--- src/rtl/nw_matrix_engine.sv ---
// nw_matrix_engine: Needleman-Wunsch score-matrix datapath; define NW_SCORE_SAT_EN for saturating score adds
module nw_matrix_engine #(
  parameter int N = 8,
  parameter int IW = 4,
  parameter int AW = 7,
  parameter int W = 8,
  parameter int MATCH = 1,
  parameter int MISMATCH = -1,
  parameter int GAP = -1
) (
  input  logic          clk,
  input  logic          rst,
  input  logic          en_init,
  input  logic          en_ins,
  input  logic          we,
  input  logic          en_read,
  input  logic          en_traceB,
  output logic          end_init,
  output logic          calc,
  output logic          end_fill,
  output logic          ending,
  output logic [IW-1:0] seq_a_idx,
  output logic [IW-1:0] seq_b_idx,
  input  logic [1:0]    seq_a_char,
  input  logic [1:0]    seq_b_char,
  output logic [AW-1:0] mem_addr,
  output logic          mem_we,
  output logic [W+1:0]  mem_wdata,
  input  logic [W+1:0]  mem_rdata,
  output logic          tb_valid,
  output logic [1:0]    tb_dir,
  output logic [W-1:0]  score_out
);
  typedef enum logic [2:0] {IDLE, INIT, READ, FILL, TRACE} mode_t;
  localparam logic [IW-1:0] NI = IW'(N);
  localparam logic signed [W-1:0] GAP_S = W'(GAP);
  localparam logic signed [W-1:0] MATCH_S = W'(MATCH);
  localparam logic signed [W-1:0] MISMATCH_S = W'(MISMATCH);
  mode_t mode;
  logic [IW-1:0] i, j;
  logic [1:0] c, dir_q, best_dir;
  logic tp, origin;
  logic signed [W-1:0] acc, d_q, u_q, res_q, diag, up, left, best;
  logic [AW-1:0] addr_q;
  logic [W+1:0] wdata_q;
  function automatic logic signed [W-1:0] add(input logic signed [W-1:0] a, input logic signed [W-1:0] b);
`ifdef NW_SCORE_SAT_EN
    logic [W:0] s;
    s = {a[W-1], a} + {b[W-1], b};
    return (s[W] != s[W-1]) ? {s[W], {(W-1){~s[W]}}} : s[W-1:0];
`else
    return a + b;
`endif
  endfunction
  function automatic logic [AW-1:0] at(input logic [IW-1:0] r, input logic [IW-1:0] k);
    return AW'(int'(r) * (N + 1) + int'(k));
  endfunction
  // mode decode by enable priority, plus the three-way max and its winner direction
  always_comb begin
    mode = en_init ? INIT : en_read ? READ : we ? FILL : en_traceB ? TRACE : IDLE;
    origin = (i == '0) && (j == '0);
    diag = add(d_q, (seq_a_char == seq_b_char) ? MATCH_S : MISMATCH_S);
    up = add(u_q, GAP_S);
    left = add(mem_rdata[W-1:0], GAP_S);
    best = (diag >= up && diag >= left) ? diag : (up >= left) ? up : left;
    best_dir = (diag >= up && diag >= left) ? 2'b00 : (up >= left) ? 2'b01 : 2'b10;
  end
  // RAM port, status strobes and sequence indices; idle holds the last address/data
  always_comb begin
    mem_addr = addr_q;
    mem_we = 1'b0;
    mem_wdata = wdata_q;
    if (mode == INIT) begin
      mem_addr = at(i, j);
      mem_we = we;
      mem_wdata = {origin ? 2'b11 : (i == '0) ? 2'b10 : 2'b01, acc};
    end
    if (mode == READ)
      mem_addr = (c == 2'd0) ? at(i - 1'b1, j - 1'b1) : (c == 2'd1) ? at(i - 1'b1, j) : at(i, j - 1'b1);
    if (mode == FILL) begin
      mem_addr = at(i, j);
      mem_we = 1'b1;
      mem_wdata = {dir_q, res_q};
    end
    if (mode == TRACE && !ending)
      mem_addr = at(i, j);
    end_init = (mode == INIT) && we && (i == NI) && (j == '0);
    calc = (mode == READ) && (c == 2'd3);
    end_fill = (mode == FILL) && (i == NI) && (j == NI);
    seq_a_idx = en_ins ? i - 1'b1 : '0;
    seq_b_idx = en_ins ? j - 1'b1 : '0;
  end
  // cell sequencing, neighbour capture, result register and traceback walk
  always_ff @(posedge clk or posedge rst)
    if (rst) begin
      i <= '0;
      j <= '0;
      c <= '0;
      tp <= 1'b0;
      acc <= '0;
      d_q <= '0;
      u_q <= '0;
      res_q <= '0;
      dir_q <= '0;
      addr_q <= '0;
      wdata_q <= '0;
      tb_valid <= 1'b0;
      tb_dir <= '0;
      ending <= 1'b0;
      score_out <= '0;
    end else begin
      addr_q <= mem_addr;
      wdata_q <= mem_wdata;
      c <= (mode == READ) ? c + {1'b0, c != 2'd3} : 2'd0;
      tp <= (mode == TRACE && !ending && !origin) ? ~tp : 1'b0;
      tb_valid <= 1'b0;
      if (mode == INIT && we) begin
        acc <= end_init ? '0 : (i == '0 && j == NI) ? GAP_S : add(acc, GAP_S);
        i <= end_init ? IW'(1) : (i == '0 && j != NI) ? i : i + 1'b1;
        j <= end_init ? IW'(1) : (i == '0 && j != NI) ? j + 1'b1 : '0;
      end
      if (mode == READ && c == 2'd1)
        d_q <= mem_rdata[W-1:0];
      if (mode == READ && c == 2'd2)
        u_q <= mem_rdata[W-1:0];
      if (mode == READ && c == 2'd3) begin
        res_q <= best;
        dir_q <= best_dir;
      end
      if (mode == FILL) begin
        i <= end_fill ? NI : (j == NI) ? i + 1'b1 : i;
        j <= end_fill ? NI : (j == NI) ? IW'(1) : j + 1'b1;
      end
      if (mode == TRACE && !ending && !tp && origin) begin
        ending <= 1'b1;
        tb_valid <= 1'b1;
        tb_dir <= 2'b11;
      end
      if (mode == TRACE && !ending && tp) begin
        tb_valid <= 1'b1;
        tb_dir <= mem_rdata[W+1:W];
        score_out <= (i == NI && j == NI) ? mem_rdata[W-1:0] : score_out;
        i <= (mem_rdata[W+1:W] == 2'b10) ? i : i - 1'b1;
        j <= (mem_rdata[W+1:W] == 2'b01) ? j : j - 1'b1;
      end
    end
endmodule

--- config.mk ---
export PLATFORM = asap7
export DESIGN_NAME = nw_matrix_engine
export DESIGN_NICKNAME = d
export VERILOG_FILES = /design/src/rtl/nw_matrix_engine.sv
export SDC_FILE = /design/constraint.sdc
export NUM_CORES = 1
export LEC_CHECK = 0
export BUFFER_PORTS_ARGS = -buffer_cell BUFx4_ASAP7_75t_R
export CORE_MARGIN = 0.75
export CORE_UTILIZATION = 55
export CORNER = TC
export DETAILED_ROUTE_END_ITERATION = 16
export GPL_TIMING_DRIVEN = 0
export MAX_ROUTING_LAYER = M5
export PLACE_DENSITY = 0.76
export SETUP_SLACK_MARGIN = 50.0
export SLEW_MARGIN = 30
export SYNTH_ARGS = -nofsm -noshare
export SYNTH_HDL_FRONTEND = slang
export SYNTH_SLANG_ARGS = --single-unit
--- constraint.sdc ---
# times in ps, capacitances in fF
create_clock -name clk -period 930 [get_ports clk]
set_input_delay 279 -clock clk [delete_from_list [all_inputs] [get_ports clk]]
set_output_delay 279 -clock clk [all_outputs]
set_load 2 [all_outputs]
; Yosys cells after proc, flatten, opt, wreduce, memory -nomap -nowiden
; Index checks and enable logic that the tools add are counted.
[classes]
n_addsub = 13
muxes = 47
n_mul = 2
magnitude_cmp = 3
n_bitwise = 1
n_reduce_logical = 29
n_eq_ne = 18
[ops]
columns = operator, n
row1 = 4-bit 2-to-1 mux, 18
row2 = 7-bit 2-to-1 mux, 6
row3 = 8-bit 2-to-1 mux, 5
row4 = "8-bit by 1-bit adder with 8-bit output, second input constant", 3
row5 = 8-bit greater-or-equal comparator, 3
row6 = 10-bit 2-to-1 mux, 2
row7 = 1-bit logical AND, 18
row8 = 7-bit by 4-bit adder with 7-bit output, 2
row9 = 7-bit by 5-bit adder with 7-bit output, 2
row10 = "4-bit by 4-bit multiplier with 7-bit output, second input constant", 2
row11 = 2-bit 2-to-1 mux, 7
row12 = 3-bit 2-to-1 mux, 4
row13 = "4-bit by 1-bit adder with 4-bit output, second input constant", 2
row14 = 8-bit adder, 1
row15 = "4-bit == test, second input constant", 2
row16 = 4-bit logical NOT, 2
row17 = "4-bit by 2-bit inequality test with 1-bit output, second input constant", 2
row18 = "4-bit by 1-bit subtractor with 4-bit output, second input constant", 2
row19 = "2-bit == test, second input constant", 3
row20 = "3-bit by 2-bit == test with 1-bit output, second input constant", 2
row21 = "2-bit inequality test, second input constant", 3
row22 = 1-bit 2-to-1 mux, 5
row23 = "2-bit by 1-bit == test with 1-bit output, second input constant", 2
row24 = "4-bit inequality test, second input constant", 1
row25 = other kinds (11), 14
[word_totals]
out_inout_bits = 41
inputBits = 21
register_bits = 74

; Depth between registers and ports, before layout
; Gate-level depths: netlist of run 1.
[logic_depth]
depth_word = 12
ltp_mapped = 14

; Least setup slack after synthesis of run 1
; OpenSTA, ideal clock, no wires.
[synth_path]
path_kind = input port to output port
from = in en_init
to = out mem_addr[4]
t_arrival_ps = 472.3
path_buffers = 2
slack_ps = 178.7
t_required_ps = 651.0
cell_stages = 7
path_cell_list = BUFx2 -> OR5x1 -> BUFx2 -> AND3x1 -> OA21x2 -> AO21x1 -> AOI22x1
[synth_between]
elab_chain_cells = 6
word_cells_on_any_way = 10
cone_classes = eq/ne (4) / mux (5) / reduce/logical (1)
[synth_lines]
columns = element, line_no
row1 = start: declaration, 13  ; input logic en_init,
row2 = 3-bit 2-to-1 mux (*), 60  ; mode = en_init ? INIT : en_read ? READ : we ? FILL : en_traceB ? TRACE : IDLE;
row3 = 3-bit by 1-bit == test with 1-bit output, 73  ; if (mode == INIT) begin
row4 = 7-bit 2-to-1 mux, 73
row5 = 7-bit 2-to-1 mux, 78  ; if (mode == READ)
row6 = 7-bit 2-to-1 mux, 80  ; if (mode == FILL) begin
row7 = 7-bit 2-to-1 mux (*), 85  ; if (mode == TRACE && !ending)
row8 = end: declaration, 26  ; output logic [AW-1:0] mem_addr,
; Mark *: on every way between the ends. The rest lies on a longest branch, timed or not.

; Worst setup path in the final report of run 1
[layout_path]
from = reg j[0]
to = out mem_addr[3]
[layout_between]
elab_chain_cells = 7
word_cells_on_any_way = 11
cone_classes = add/sub (5) / mux (6)
[layout_lines]
columns = element, line_no
row1 = start: declaration, 40  ; logic [IW-1:0] i, j;
row2 = start signal: assignment, 120  ; j <= end_init ? IW'(1) : (i == '0 && j != NI) ? j + 1'b1 : '0;
row3 = start signal: assignment, 132  ; j <= end_fill ? NI : (j == NI) ? IW'(1) : j + 1'b1;
row4 = start signal: assignment, 144  ; j <= (mem_rdata[W+1:W] == 2'b01) ? j : j - 1'b1;
row5 = 4-bit by 1-bit subtractor with 4-bit output, 79  ; mem_addr = (c == 2'd0) ? at(i - 1'b1, j - 1'b1) : (c == 2'd1) ? at(i - 1'b1, j) : at(i, j - 1'b1);
row6 = 7-bit by 5-bit adder with 7-bit output, 56  ; return AW'(int'(r) * (N + 1) + int'(k));
row7 = 7-bit 2-to-1 mux (2 in a row), 79
row8 = 7-bit 2-to-1 mux, 78
row9 = 7-bit 2-to-1 mux, 80
row10 = 7-bit 2-to-1 mux (*), 85
; Marks and branches as above.

==> results.sh, run 1 <==
export IMPL_vias=6767
export IMPL_diodes=0
export IMPL_fin_nets=824
export IMPL_yosys_warnings=1
export IMPL_routed_wl_m4_microns=178
export IMPL_wl_m2_microns=673
export IMPL_yosysSeqAreaShare=0.319
export IMPL_power_density_mw_per_mm2=5350
export IMPL_fillers=831
export IMPL_cts_buffers=9
export IMPL_synthMostInstantiatedCell="DFFASRHQNx1"
export IMPL_worstPathCellList="BUFx2 -> AO21x1 -> AO221x1 -> FAx1 -> FAx1 -> INVx1 -> OR3x1 -> OA211x2 -> AOI21x1 -> AO32x1 -> AO32x1 -> BUFx4"
export IMPL_core_area_sq_um=156
export IMPL_syn_area_sq_um=87.9
export IMPL_slew_violations=0
export IMPL_avgSynthCellArea_sq_um=0.135
export IMPL_cts_sinks=74
export IMPL_setup_violations=0
export IMPL_ctsHoldBuffers=0
export IMPL_cts_tree="built"
export IMPL_synth_top_area_cell="DFFASRHQNx1"
export IMPL_yosys_register_bits=74
export IMPL_firstDrtPassIters=4
export IMPL_peakVddDrop_mv=1.82
export IMPL_hold_viol=0
export IMPL_critPathArrivalTime_ps=573
export IMPL_max_cap_violations=0
export IMPL_hold_path_class="flop to flop"
export IMPL_avgRoutedWirePerCell_microns=2.08
export IMPL_crit_path_max_incr_delay_ps=90
export IMPL_p_leak_nw=76.3
export IMPL_synthArstFlopShare=1.00
export IMPL_detail_route_antenna_nets=0
export IMPL_grt_max_degree=33
export IMPL_finalCriticalPeriod_ps=852
export IMPL_synth_ff_type="DFFASRHQNx1"
export IMPL_synthCells=650
export IMPL_synth_distinct_cells=46
export IMPL_drive_gt1_frac=0.396
export IMPL_cts_max_level=3
export IMPL_max_freq_mhz=1170
export IMPL_track_usage=0.152
export IMPL_routed_wl_microns=1860
export IMPL_setup_worst_path_start_class="flop"
export IMPL_finClkSkew_ps=3.83
export IMPL_fin_crit_sh=0.916
export IMPL_die_h_microns=14.1
export IMPL_cts_buffer_depth=2
export IMPL_cp_required_ps=651
export IMPL_tns_ps=0
export IMPL_rows=46
export IMPL_clk_pin_slew_ps=25
export IMPL_worst_pin_slew_ps=160
export IMPL_cp_end_kind="output port"
export IMPL_drc=0
export IMPL_crit_type="flop to output port"
export IMPL_synthToLayoutAreaGrowth_pct=16.1
export IMPL_grt_pass1_wl_microns=3000
export IMPL_outcome="finished, final reports clean"
export IMPL_stdcell_area_sq_um=102
export IMPL_initialDrtViolationCount=170
export IMPL_synth_common_cells="DFFASRHQNx1, INVx1, NAND2x1"
export IMPL_viasPerCell=7.59
export IMPL_synth_top_area_share=0.319
export IMPL_crit_slowest_cell="DFFASRHQNx1"
export IMPL_grt_pass1_vias=6202
export IMPL_die_area_sq_um=200
export IMPL_gp_congestion=0.635
export IMPL_fin_util=0.653
export IMPL_die_w_microns=14.1
export IMPL_place_hpwl_microns=1430
export IMPL_slew_headroom=0.500
export IMPL_grt_overflow_total=0
export IMPL_wl_m3_microns=957
export IMPL_io_pin_count=62
export IMPL_clk_latency_ps=65
export IMPL_start_util=0.562
export IMPL_yosys_top_cells_area="DFFASRHQNx1, OA21x2, XNOR2x2, NAND2x1, AO21x1"
export IMPL_io_buffer_count=59
export IMPL_root_buffer="BUFx4"
export IMPL_path_max_fanout=10
export IMPL_rsz0062_at_grt="false"
export IMPL_postPlaceCellArea_sq_um=100
-- power breakdown --
part | switching, mW | internal [mW]
clock | 0.0368 | 0.0250
sequential | 0.0190 | 0.116
combinational | 0.172 | 0.177
-- path summary, 6_finish.rpt --
check / startpoint / end / slack, ps / cells past startpoint
hold / removal: res_q[2]$_DFFE_PP0P_ / wdata_q[2]$_DFF_PP0_ / 54 / 1
min in group asynchronous: rst / score_out[2]$_DFFE_PP0P_ / 235 / 2
hold reg to reg: res_q[2]$_DFFE_PP0P_ / wdata_q[2]$_DFF_PP0_ / 54 / 1
setup reg to reg: d_q[0]$_DFFE_PP0P_ / res_q[5]$_DFFE_PP0P_ / 353 / 12
setup / recovery: j[0]$_DFFE_PP0P_ / mem_addr[3] / 78 / 12
max in group asynchronous: rst / acc[7]$_DFFE_PP0P_ / 583 / 4
-- cell type report --
| class | count | area, sq um | share of cell area |
|---|---|---|---|
| inverters | 63 | 2.84 | 0.0279 |
| well taps | 92 | 2.68 | 0.0263 |
| plain buffers | 39 | 3.05 | 0.0299 |
| repair buffers | 61 | 6.58 | 0.0645 |
| tie cells | 74 | 3.24 | 0.0317 |
| clock buffers | 11 | 1.17 | 0.0114 |
| clock inverters | 5 | 0.467 | 0.00457 |
| flip-flops and latches | 74 | 28.1 | 0.275 |
| multi-input cells | 473 | 53.9 | 0.529 |
-- worst max-delay path: cells and delay by family, from the launching register on --
kind	cells	cell delay, ps
compound gates	6	173
fa+ha+maj	2	119
buf+inv	3	92
flops	1	90
simple gates	1	30
-- sequential cells by signal, indices dropped and copies added, names as in the netlist --
| name | cells |
|---|---|
| tp | 1 |
| addr_q | 7 |
| dir_q | 2 |
| res_q | 8 |
| d_q | 8 |
| c | 2 |
| score_out | 8 |
| tb_dir | 2 |
| ending | 1 |
| tb_valid | 1 |
| j | 4 |
| u_q | 8 |
| wdata_q | 10 |
| i | 4 |
| acc | 8 |
-- placed cells by master, fill, tap and decap left out, types with 30 or more instances in the layout --
cell | synthesis | routed
DFFASRHQNx1 | 74 | 74
TIEHIx1 | 1 | 74
BUFx4 | 0 | 68
INVx1 | 62 | 60
NAND2x1 | 54 | 54
OA21x2 | 49 | 49
AO21x1 | 47 | 47
AND2x2 | 37 | 37
BUFx2 | 31 | 32
XNOR2x2 | 30 | 30
-- what timing repair did --
item,in CTS,in global routing
gates resized for setup,0,1
endpoints found under the hold margin,0,0
setup buffers,0,0
endpoints found under the setup margin,0,1
-- kinds of logic (layout without fill, tap and decap cells) --
family                   after synthesis  count (layout)  share of synthesized area
other                                  1              74                   0.000498
XOR/XNOR                              51              51                     0.0938
adder cells (fa/ha/maj)               18              18                     0.0335
AND/OR/NAND/NOR                      203             203                      0.213
AO/OA/AOI/OAI                        201             201                      0.274
flip-flops                            74              74                      0.319
buffers and inverters                102             179                     0.0665
-- routing by layer --
layer,track usage,vias up,share of wire
M7,-,-,0
M4,0.0233,67,0.096
M2,0.272,3734,0.36
M6,-,0,0
M5,0.0268,0,0.026
M3,0.246,474,0.52
M1,-,2492,-
-- through the flow --
| stage | power [mW] | std cells | hold slack (ps) | setup WS, ps |
|---|---|---|---|---|
| 5_1_grt | 0.565 | 892 | 56.0 | 58.3 |
| 2_1_floorplan | 0.429 | 723 | 53.8 | 179 |
| 3_5_place_dp | 0.484 | 876 | 56.9 | 118 |
| 6_report | 0.546 | 892 | 53.5 | 78.2 |
| 4_1_cts | 0.545 | 892 | 55.3 | 65.7 |
| 3_3_place_gp | 0.479 | 874 | 55.9 | 121 |
(Power assumes the default switching activity.)
==> run 2: changes to the inputs <==
==> constraint.sdc (replaced) <==
# times in ps, capacitances in fF
create_clock -name clk -period 930 [get_ports clk]
set_input_delay 46.5 -clock clk [delete_from_list [all_inputs] [get_ports clk]]
set_output_delay 46.5 -clock clk [all_outputs]
set_load 2 [all_outputs]
==> run 2 against run 1 <==
Net effect:
- flip-flop and latch count is the same
- final area is essentially flat
- non-clock buffer count grew 1
- power is essentially flat
- worst setup slack gained 220 ps
- critical path type unchanged
==> results.sh, run 2 (synthesis results as in run 1) <==
export IMPL_outcome="finished, final reports clean"
export IMPL_place_hpwl_microns=1430
export IMPL_viasPerCell=7.50
export IMPL_worst_pin_slew_ps=163
export IMPL_gr_usage_m3=0.246
export IMPL_top_usage_layer="M2"
export IMPL_avgRoutedWirePerCell_microns=2.08
export IMPL_crit_path_max_incr_delay_ps=89
export IMPL_worstHoldPathCells=2
export IMPL_rows=46
export IMPL_fin_crit_sh=0.681
export IMPL_track_usage=0.152
export IMPL_hold_end="tb_dir[0]$_DFFE_PP0P_"
export IMPL_gr_usage_m2=0.272
export IMPL_top_register="wdata_q"
export IMPL_start_util=0.562
export IMPL_drive_gt1_frac=0.396
export IMPL_setup_worst_path_start_class="flop"
export IMPL_detail_route_antenna_nets=0
export IMPL_cts_buffer_depth=2
export IMPL_root_buffer="BUFx4"
export IMPL_io_buffer_count=59
export IMPL_finalCriticalPeriod_ps=633
export IMPL_max_cap_violations=0
export IMPL_cts_buffers=9
export IMPL_grt_pass1_vias=6202
export IMPL_firstDrtPassIters=4
export IMPL_cts_setup_buffers=0
export IMPL_fin_nets=825
export IMPL_slew_headroom=0.489
export IMPL_grt_max_degree=33
export IMPL_cts_repair_resized=0
export IMPL_max_freq_mhz=1580
export IMPL_drc=0
export IMPL_cts_tree="built"
export IMPL_largest_reg_flops=10
export IMPL_critPathArrivalTime_ps=586
export IMPL_hp_start="mem_rdata[8]"
export IMPL_hold_path_class="input port to flop"
export IMPL_cts_max_level=3
export IMPL_grt_pass1_wl_microns=3000
export IMPL_cp_required_ps=884
export IMPL_r2r_end="res_q[6]$_DFFE_PP0P_"
export IMPL_worstPathCellList="BUFx2 -> INVx1 -> NOR2x1 -> AO221x1 -> FAx1 -> FAx1 -> INVx1 -> OR3x1 -> OA211x2 -> AOI21x1 -> AO32x1 -> AO32x1 -> BUFx4"
export IMPL_clk_pin_slew_ps=26
export IMPL_reg2reg_from="d_q[0]$_DFFE_PP0P_"
export IMPL_cp_end_kind="output port"
export IMPL_gp_congestion=0.635
export IMPL_crit_type="flop to output port"
export IMPL_rsz0062_at_grt="false"
export IMPL_grt_overflow_total=0
export IMPL_slew_violations=0
export IMPL_crit_slowest_cell="FAx1"
export IMPL_synthToLayoutAreaGrowth_pct=16.1
export IMPL_die_area_sq_um=200
export IMPL_power_density_mw_per_mm2=5350
export IMPL_fillers=835
export IMPL_clk_latency_ps=66
export IMPL_diodes=0
export IMPL_setup_violations=0
export IMPL_path_max_fanout=10
export IMPL_finClkSkew_ps=4.23
export IMPL_cts_sinks=74
export IMPL_reg2regPathDepth=12
export IMPL_core_area_sq_um=156
export IMPL_io_pin_count=62
export IMPL_tns_ps=0
export IMPL_die_h_microns=14.1
export IMPL_use_m4=0.0233
export IMPL_initialDrtViolationCount=172
export IMPL_peakVddDrop_mv=1.81
export IMPL_fin_util=0.653
export IMPL_cp_top_family="compound AO/OA/AOI/OAI gates"
export IMPL_vias=6696
export IMPL_p_leak_nw=76.3
export IMPL_routed_wl_microns=1860
export IMPL_worst_path_buf_inv=4
export IMPL_hold_viol=0
export IMPL_final_cell_mix="DFFASRHQNx1, TIEHIx1, BUFx4, INVx1, NAND2x1"
export IMPL_r2r_slack_ps=350
export IMPL_die_w_microns=14.1
run 2: how the worst max path moves through the flow:
stage,startpoint,cells after the start,endpoint
floorplan,d_q[0]$_DFFE_PP0P_,12,res_q[6]$_DFFE_PP0P_
global placement,seq_b_char[0],14,res_q[3]$_DFFE_PP0P_
detailed placement,seq_b_char[0],14,res_q[3]$_DFFE_PP0P_
CTS,j[1]$_DFFE_PP0P_,13,mem_addr[3]
global route,j[1]$_DFFE_PP0P_,13,mem_addr[3]
finish,j[1]$_DFFE_PP0P_,13,mem_addr[3]
run 2: final cells by class:
class | instances | area, sq um | share of cell area
multi-input cells | 473 | 53.9 | 0.528
flip-flops and latches | 74 | 28.1 | 0.275
repair buffers | 62 | 6.65 | 0.0652
tie cells | 74 | 3.24 | 0.0317
plain buffers | 39 | 3.05 | 0.0299
inverters | 63 | 2.83 | 0.0277
well taps | 92 | 2.68 | 0.0263
clock buffers | 11 | 1.17 | 0.0114
clock inverters | 5 | 0.467 | 0.00457
run 2: worst reg2reg max path, stage by stage, from the launching register on:
cell and delay [ps]:
DFFASRHQNx1 62, BUFx4f 31, INVx1 38, FAx1 136
OA211x2 82, OAI22x1 16, OA21x2 28, OA222x2 37
OA22x2 25, MAJx2 24, BUFx3 27, AND3x1 30
OA31x2 26
run 2: layer usage:
metal | up-vias | part of all wire | wire, microns
M1 | 2493 | - | -
M4 | 70 | 0.095 | 176
M6 | 0 | 0 | 0
M2 | 3676 | 0.36 | 675
M3 | 457 | 0.51 | 954
M5 | 0 | 0.026 | 49
M7 | - | 0 | 0
run 2: where the power goes:
part | internal [mW] | total (mW) | leakage, nW | switching, mW
Combinational | 0.177 | 0.349 | 60.8 | 0.172
Sequential | 0.116 | 0.135 | 13.5 | 0.0190
Clock | 0.0250 | 0.0619 | 1.94 | 0.0369
run 2: metrics by stage:
stage               cells  hold slack (ps)  area [sq um]  worst slack, ps  power (mW)
CTS                   892            0.969           102              298       0.545
detailed placement    876             56.9           100              351       0.484
global route          893             5.84           102              270       0.565
finish                893             10.8           102              297       0.546
floorplan             723             53.8          91.1              411       0.429
global placement      874             55.9          99.8              353       0.479
run 2: what timing repair did:
action | in CTS | in global routing
hold buffers | 0 | 1
hold endpoints to repair | 0 | 2
setup endpoints to repair | 0 | 0
==> run 3: changes to the inputs <==
- PLACE_DENSITY: 0.76 -> 0.79
- clock period: 930 -> 580 ps (I/O delays scaled with it)
==> run 3 against run 2 <==
Net effect:
- final area is 4.3% higher
- largest power group unchanged
- clock power rose by 61%
- count of clock-buffer cells in the layout increased by 2
==> results.sh, run 3 (synthesis results as in run 1) <==
export IMPL_outcome="finished, final reports clean"
export IMPL_crit_slowest_cell="DFFASRHQNx1"
export IMPL_die_h_microns=14.1
export IMPL_vias=6945
export IMPL_drive_gt1_frac=0.432
export IMPL_power_density_mw_per_mm2=8860
export IMPL_firstDrtPassIters=3
export IMPL_slew_violations=0
export IMPL_synthToLayoutAreaGrowth_pct=21.1
export IMPL_crit_path_max_incr_delay_ps=72
export IMPL_io_pin_count=62
export IMPL_worst_path_buf_inv=7
export IMPL_routed_wl_microns=1910
export IMPL_grt_pass1_vias=6478
export IMPL_fin_crit_sh=0.955
export IMPL_diodes=0
export IMPL_cp_top_family="buffers and inverters"
export IMPL_track_usage=0.158
export IMPL_die_w_microns=14.1
export IMPL_setup_violations=0
export IMPL_worstPathCellList="BUFx3 -> BUFx3 -> BUFx3 -> AND3x4 -> XNOR2x2 -> INVx1 -> FAx1 -> INVx1 -> BUFx3 -> AND3x1 -> OA21x2 -> OR3x1 -> AO21x1 -> OA211x2 -> OAI21x1 -> BUFx4f"
export IMPL_fillers=800
export IMPL_max_cap_violations=0
export IMPL_cts_buffers=9
export IMPL_slew_headroom=0.698
export IMPL_cp_required_ps=551
export IMPL_cts_tree="built"
export IMPL_crit_top_cell="BUFx3"
export IMPL_avgRoutedWirePerCell_microns=2.05
export IMPL_place_hpwl_microns=1450
export IMPL_clk_pin_slew_ps=27
export IMPL_fin_hold_ws_ps=12.2
export IMPL_cts_max_level=3
export IMPL_die_area_sq_um=200
export IMPL_hold_viol=0
export IMPL_largest_reg_flops=10
export IMPL_worst_pin_slew_ps=96.7
export IMPL_cts_buffer_depth=2
export IMPL_initialDrtViolationCount=157
export IMPL_fin_nets=862
export IMPL_p_leak_nw=82.1
export IMPL_cp_end_kind="output port"
export IMPL_rsz0062_at_grt="true"
export IMPL_tns_ps=0
export IMPL_cts_sinks=74
export IMPL_core_area_sq_um=156
export IMPL_top_register="wdata_q"
export IMPL_grt_pass1_wl_microns=3090
export IMPL_drc=0
export IMPL_finalCriticalPeriod_ps=554
export IMPL_viasPerCell=7.47
export IMPL_rows=46
export IMPL_grt_overflow_total=0
export IMPL_clk_latency_ps=65
export IMPL_crit_type="flop to output port"
export IMPL_root_buffer="BUFx4"
export IMPL_gp_congestion=0.637
export IMPL_final_cell_mix="DFFASRHQNx1, TIEHIx1, BUFx4, INVx1, NAND2x1"
export IMPL_critPathArrivalTime_ps=525
export IMPL_setup_worst_path_start_class="flop"
export IMPL_hold_path_class="input port to flop"
export IMPL_detail_route_antenna_nets=0
export IMPL_fin_util=0.681
export IMPL_peakVddDrop_mv=3.24
export IMPL_path_max_fanout=5
export IMPL_finClkSkew_ps=5.08
export IMPL_start_util=0.562
export IMPL_grt_max_degree=31
export IMPL_io_buffer_count=59
export IMPL_max_freq_mhz=1810
## run 3: changes by cell type in the layout (fill, tap and decap cells not counted), sizes merged
cell  previous run  this run
BUF            112       151
INV             68        66
## run 3: timing repair
item,4_1_cts,5_1_grt
setup endpoints to repair,13,4
hold buffers,10,0
resized for setup,25,11
pin swaps,9,9
endpoints found under the hold margin,34,0
setup buffers,17,11
## run 3: worst paths after layout
check	end	startpoint	slack, ps	cells after the start
setup / recovery	mem_addr[6]	j[0]$_DFFE_PP0P_	26	16
hold / removal	tb_dir[0]$_DFFE_PP0P_	mem_rdata[8]	12	3
min in group asynchronous	tb_dir[0]$_DFFE_PP0P_	rst	15	4
max in group asynchronous	acc[2]$_DFFE_PP0P_	rst	491	5
setup reg to reg	dir_q[1]$_DFFE_PP0P_	d_q[0]$_DFFE_PP0P_	85	13
hold reg to reg	wdata_q[4]$_DFF_PP0_	res_q[4]$_DFFE_PP0P_	54	1
## run 3: worst register-to-register path: cells and delay by family, from the launching register on
family | cells | stage delay (ps)
flops | 1 | 61
simple gates | 2 | 69
compound gates | 5 | 121
buf+inv | 4 | 121
fa+ha+maj | 2 | 102
## run 3: per-layer routing
layer | track usage | up-vias | wire, microns
M1 | - | 2567 | -
M6 | - | 0 | 0
M7 | - | - | 0
M4 | 0.0198 | 59 | 179
M3 | 0.264 | 476 | 1010
M5 | 0.0319 | 0 | 51
M2 | 0.271 | 3843 | 665
## run 3: layout make-up
cell class	instances	area, sq um	area share
multi-input combinational	473	54.3	0.510
sequential	74	28.1	0.264
timing repair buffer	99	9.99	0.0939
buffer	39	3.57	0.0336
tie	74	3.24	0.0304
inverter	63	2.96	0.0278
tap	92	2.68	0.0252
clock buffer	13	1.34	0.0126
clock inverter	3	0.277	0.00260
## run 3: power breakdown
part           internal [mW]  leakage [nW]  switching (mW)
logic                  0.330          66.7           0.298
clock network         0.0430          1.92          0.0564
registers              0.187          13.5          0.0276
## run 3: metrics by stage
stage	cell area (sq um)	total power, mW	instances	worst slack [ps]
after floorplan	91.1	0.687	723	60.9
after global placement	99.8	0.768	874	16.8
after detailed placement	100	0.777	876	12.1
after CTS	105	0.913	919	11.0
after global routing	106	0.973	930	9.15
final	106	0.942	930	26.2
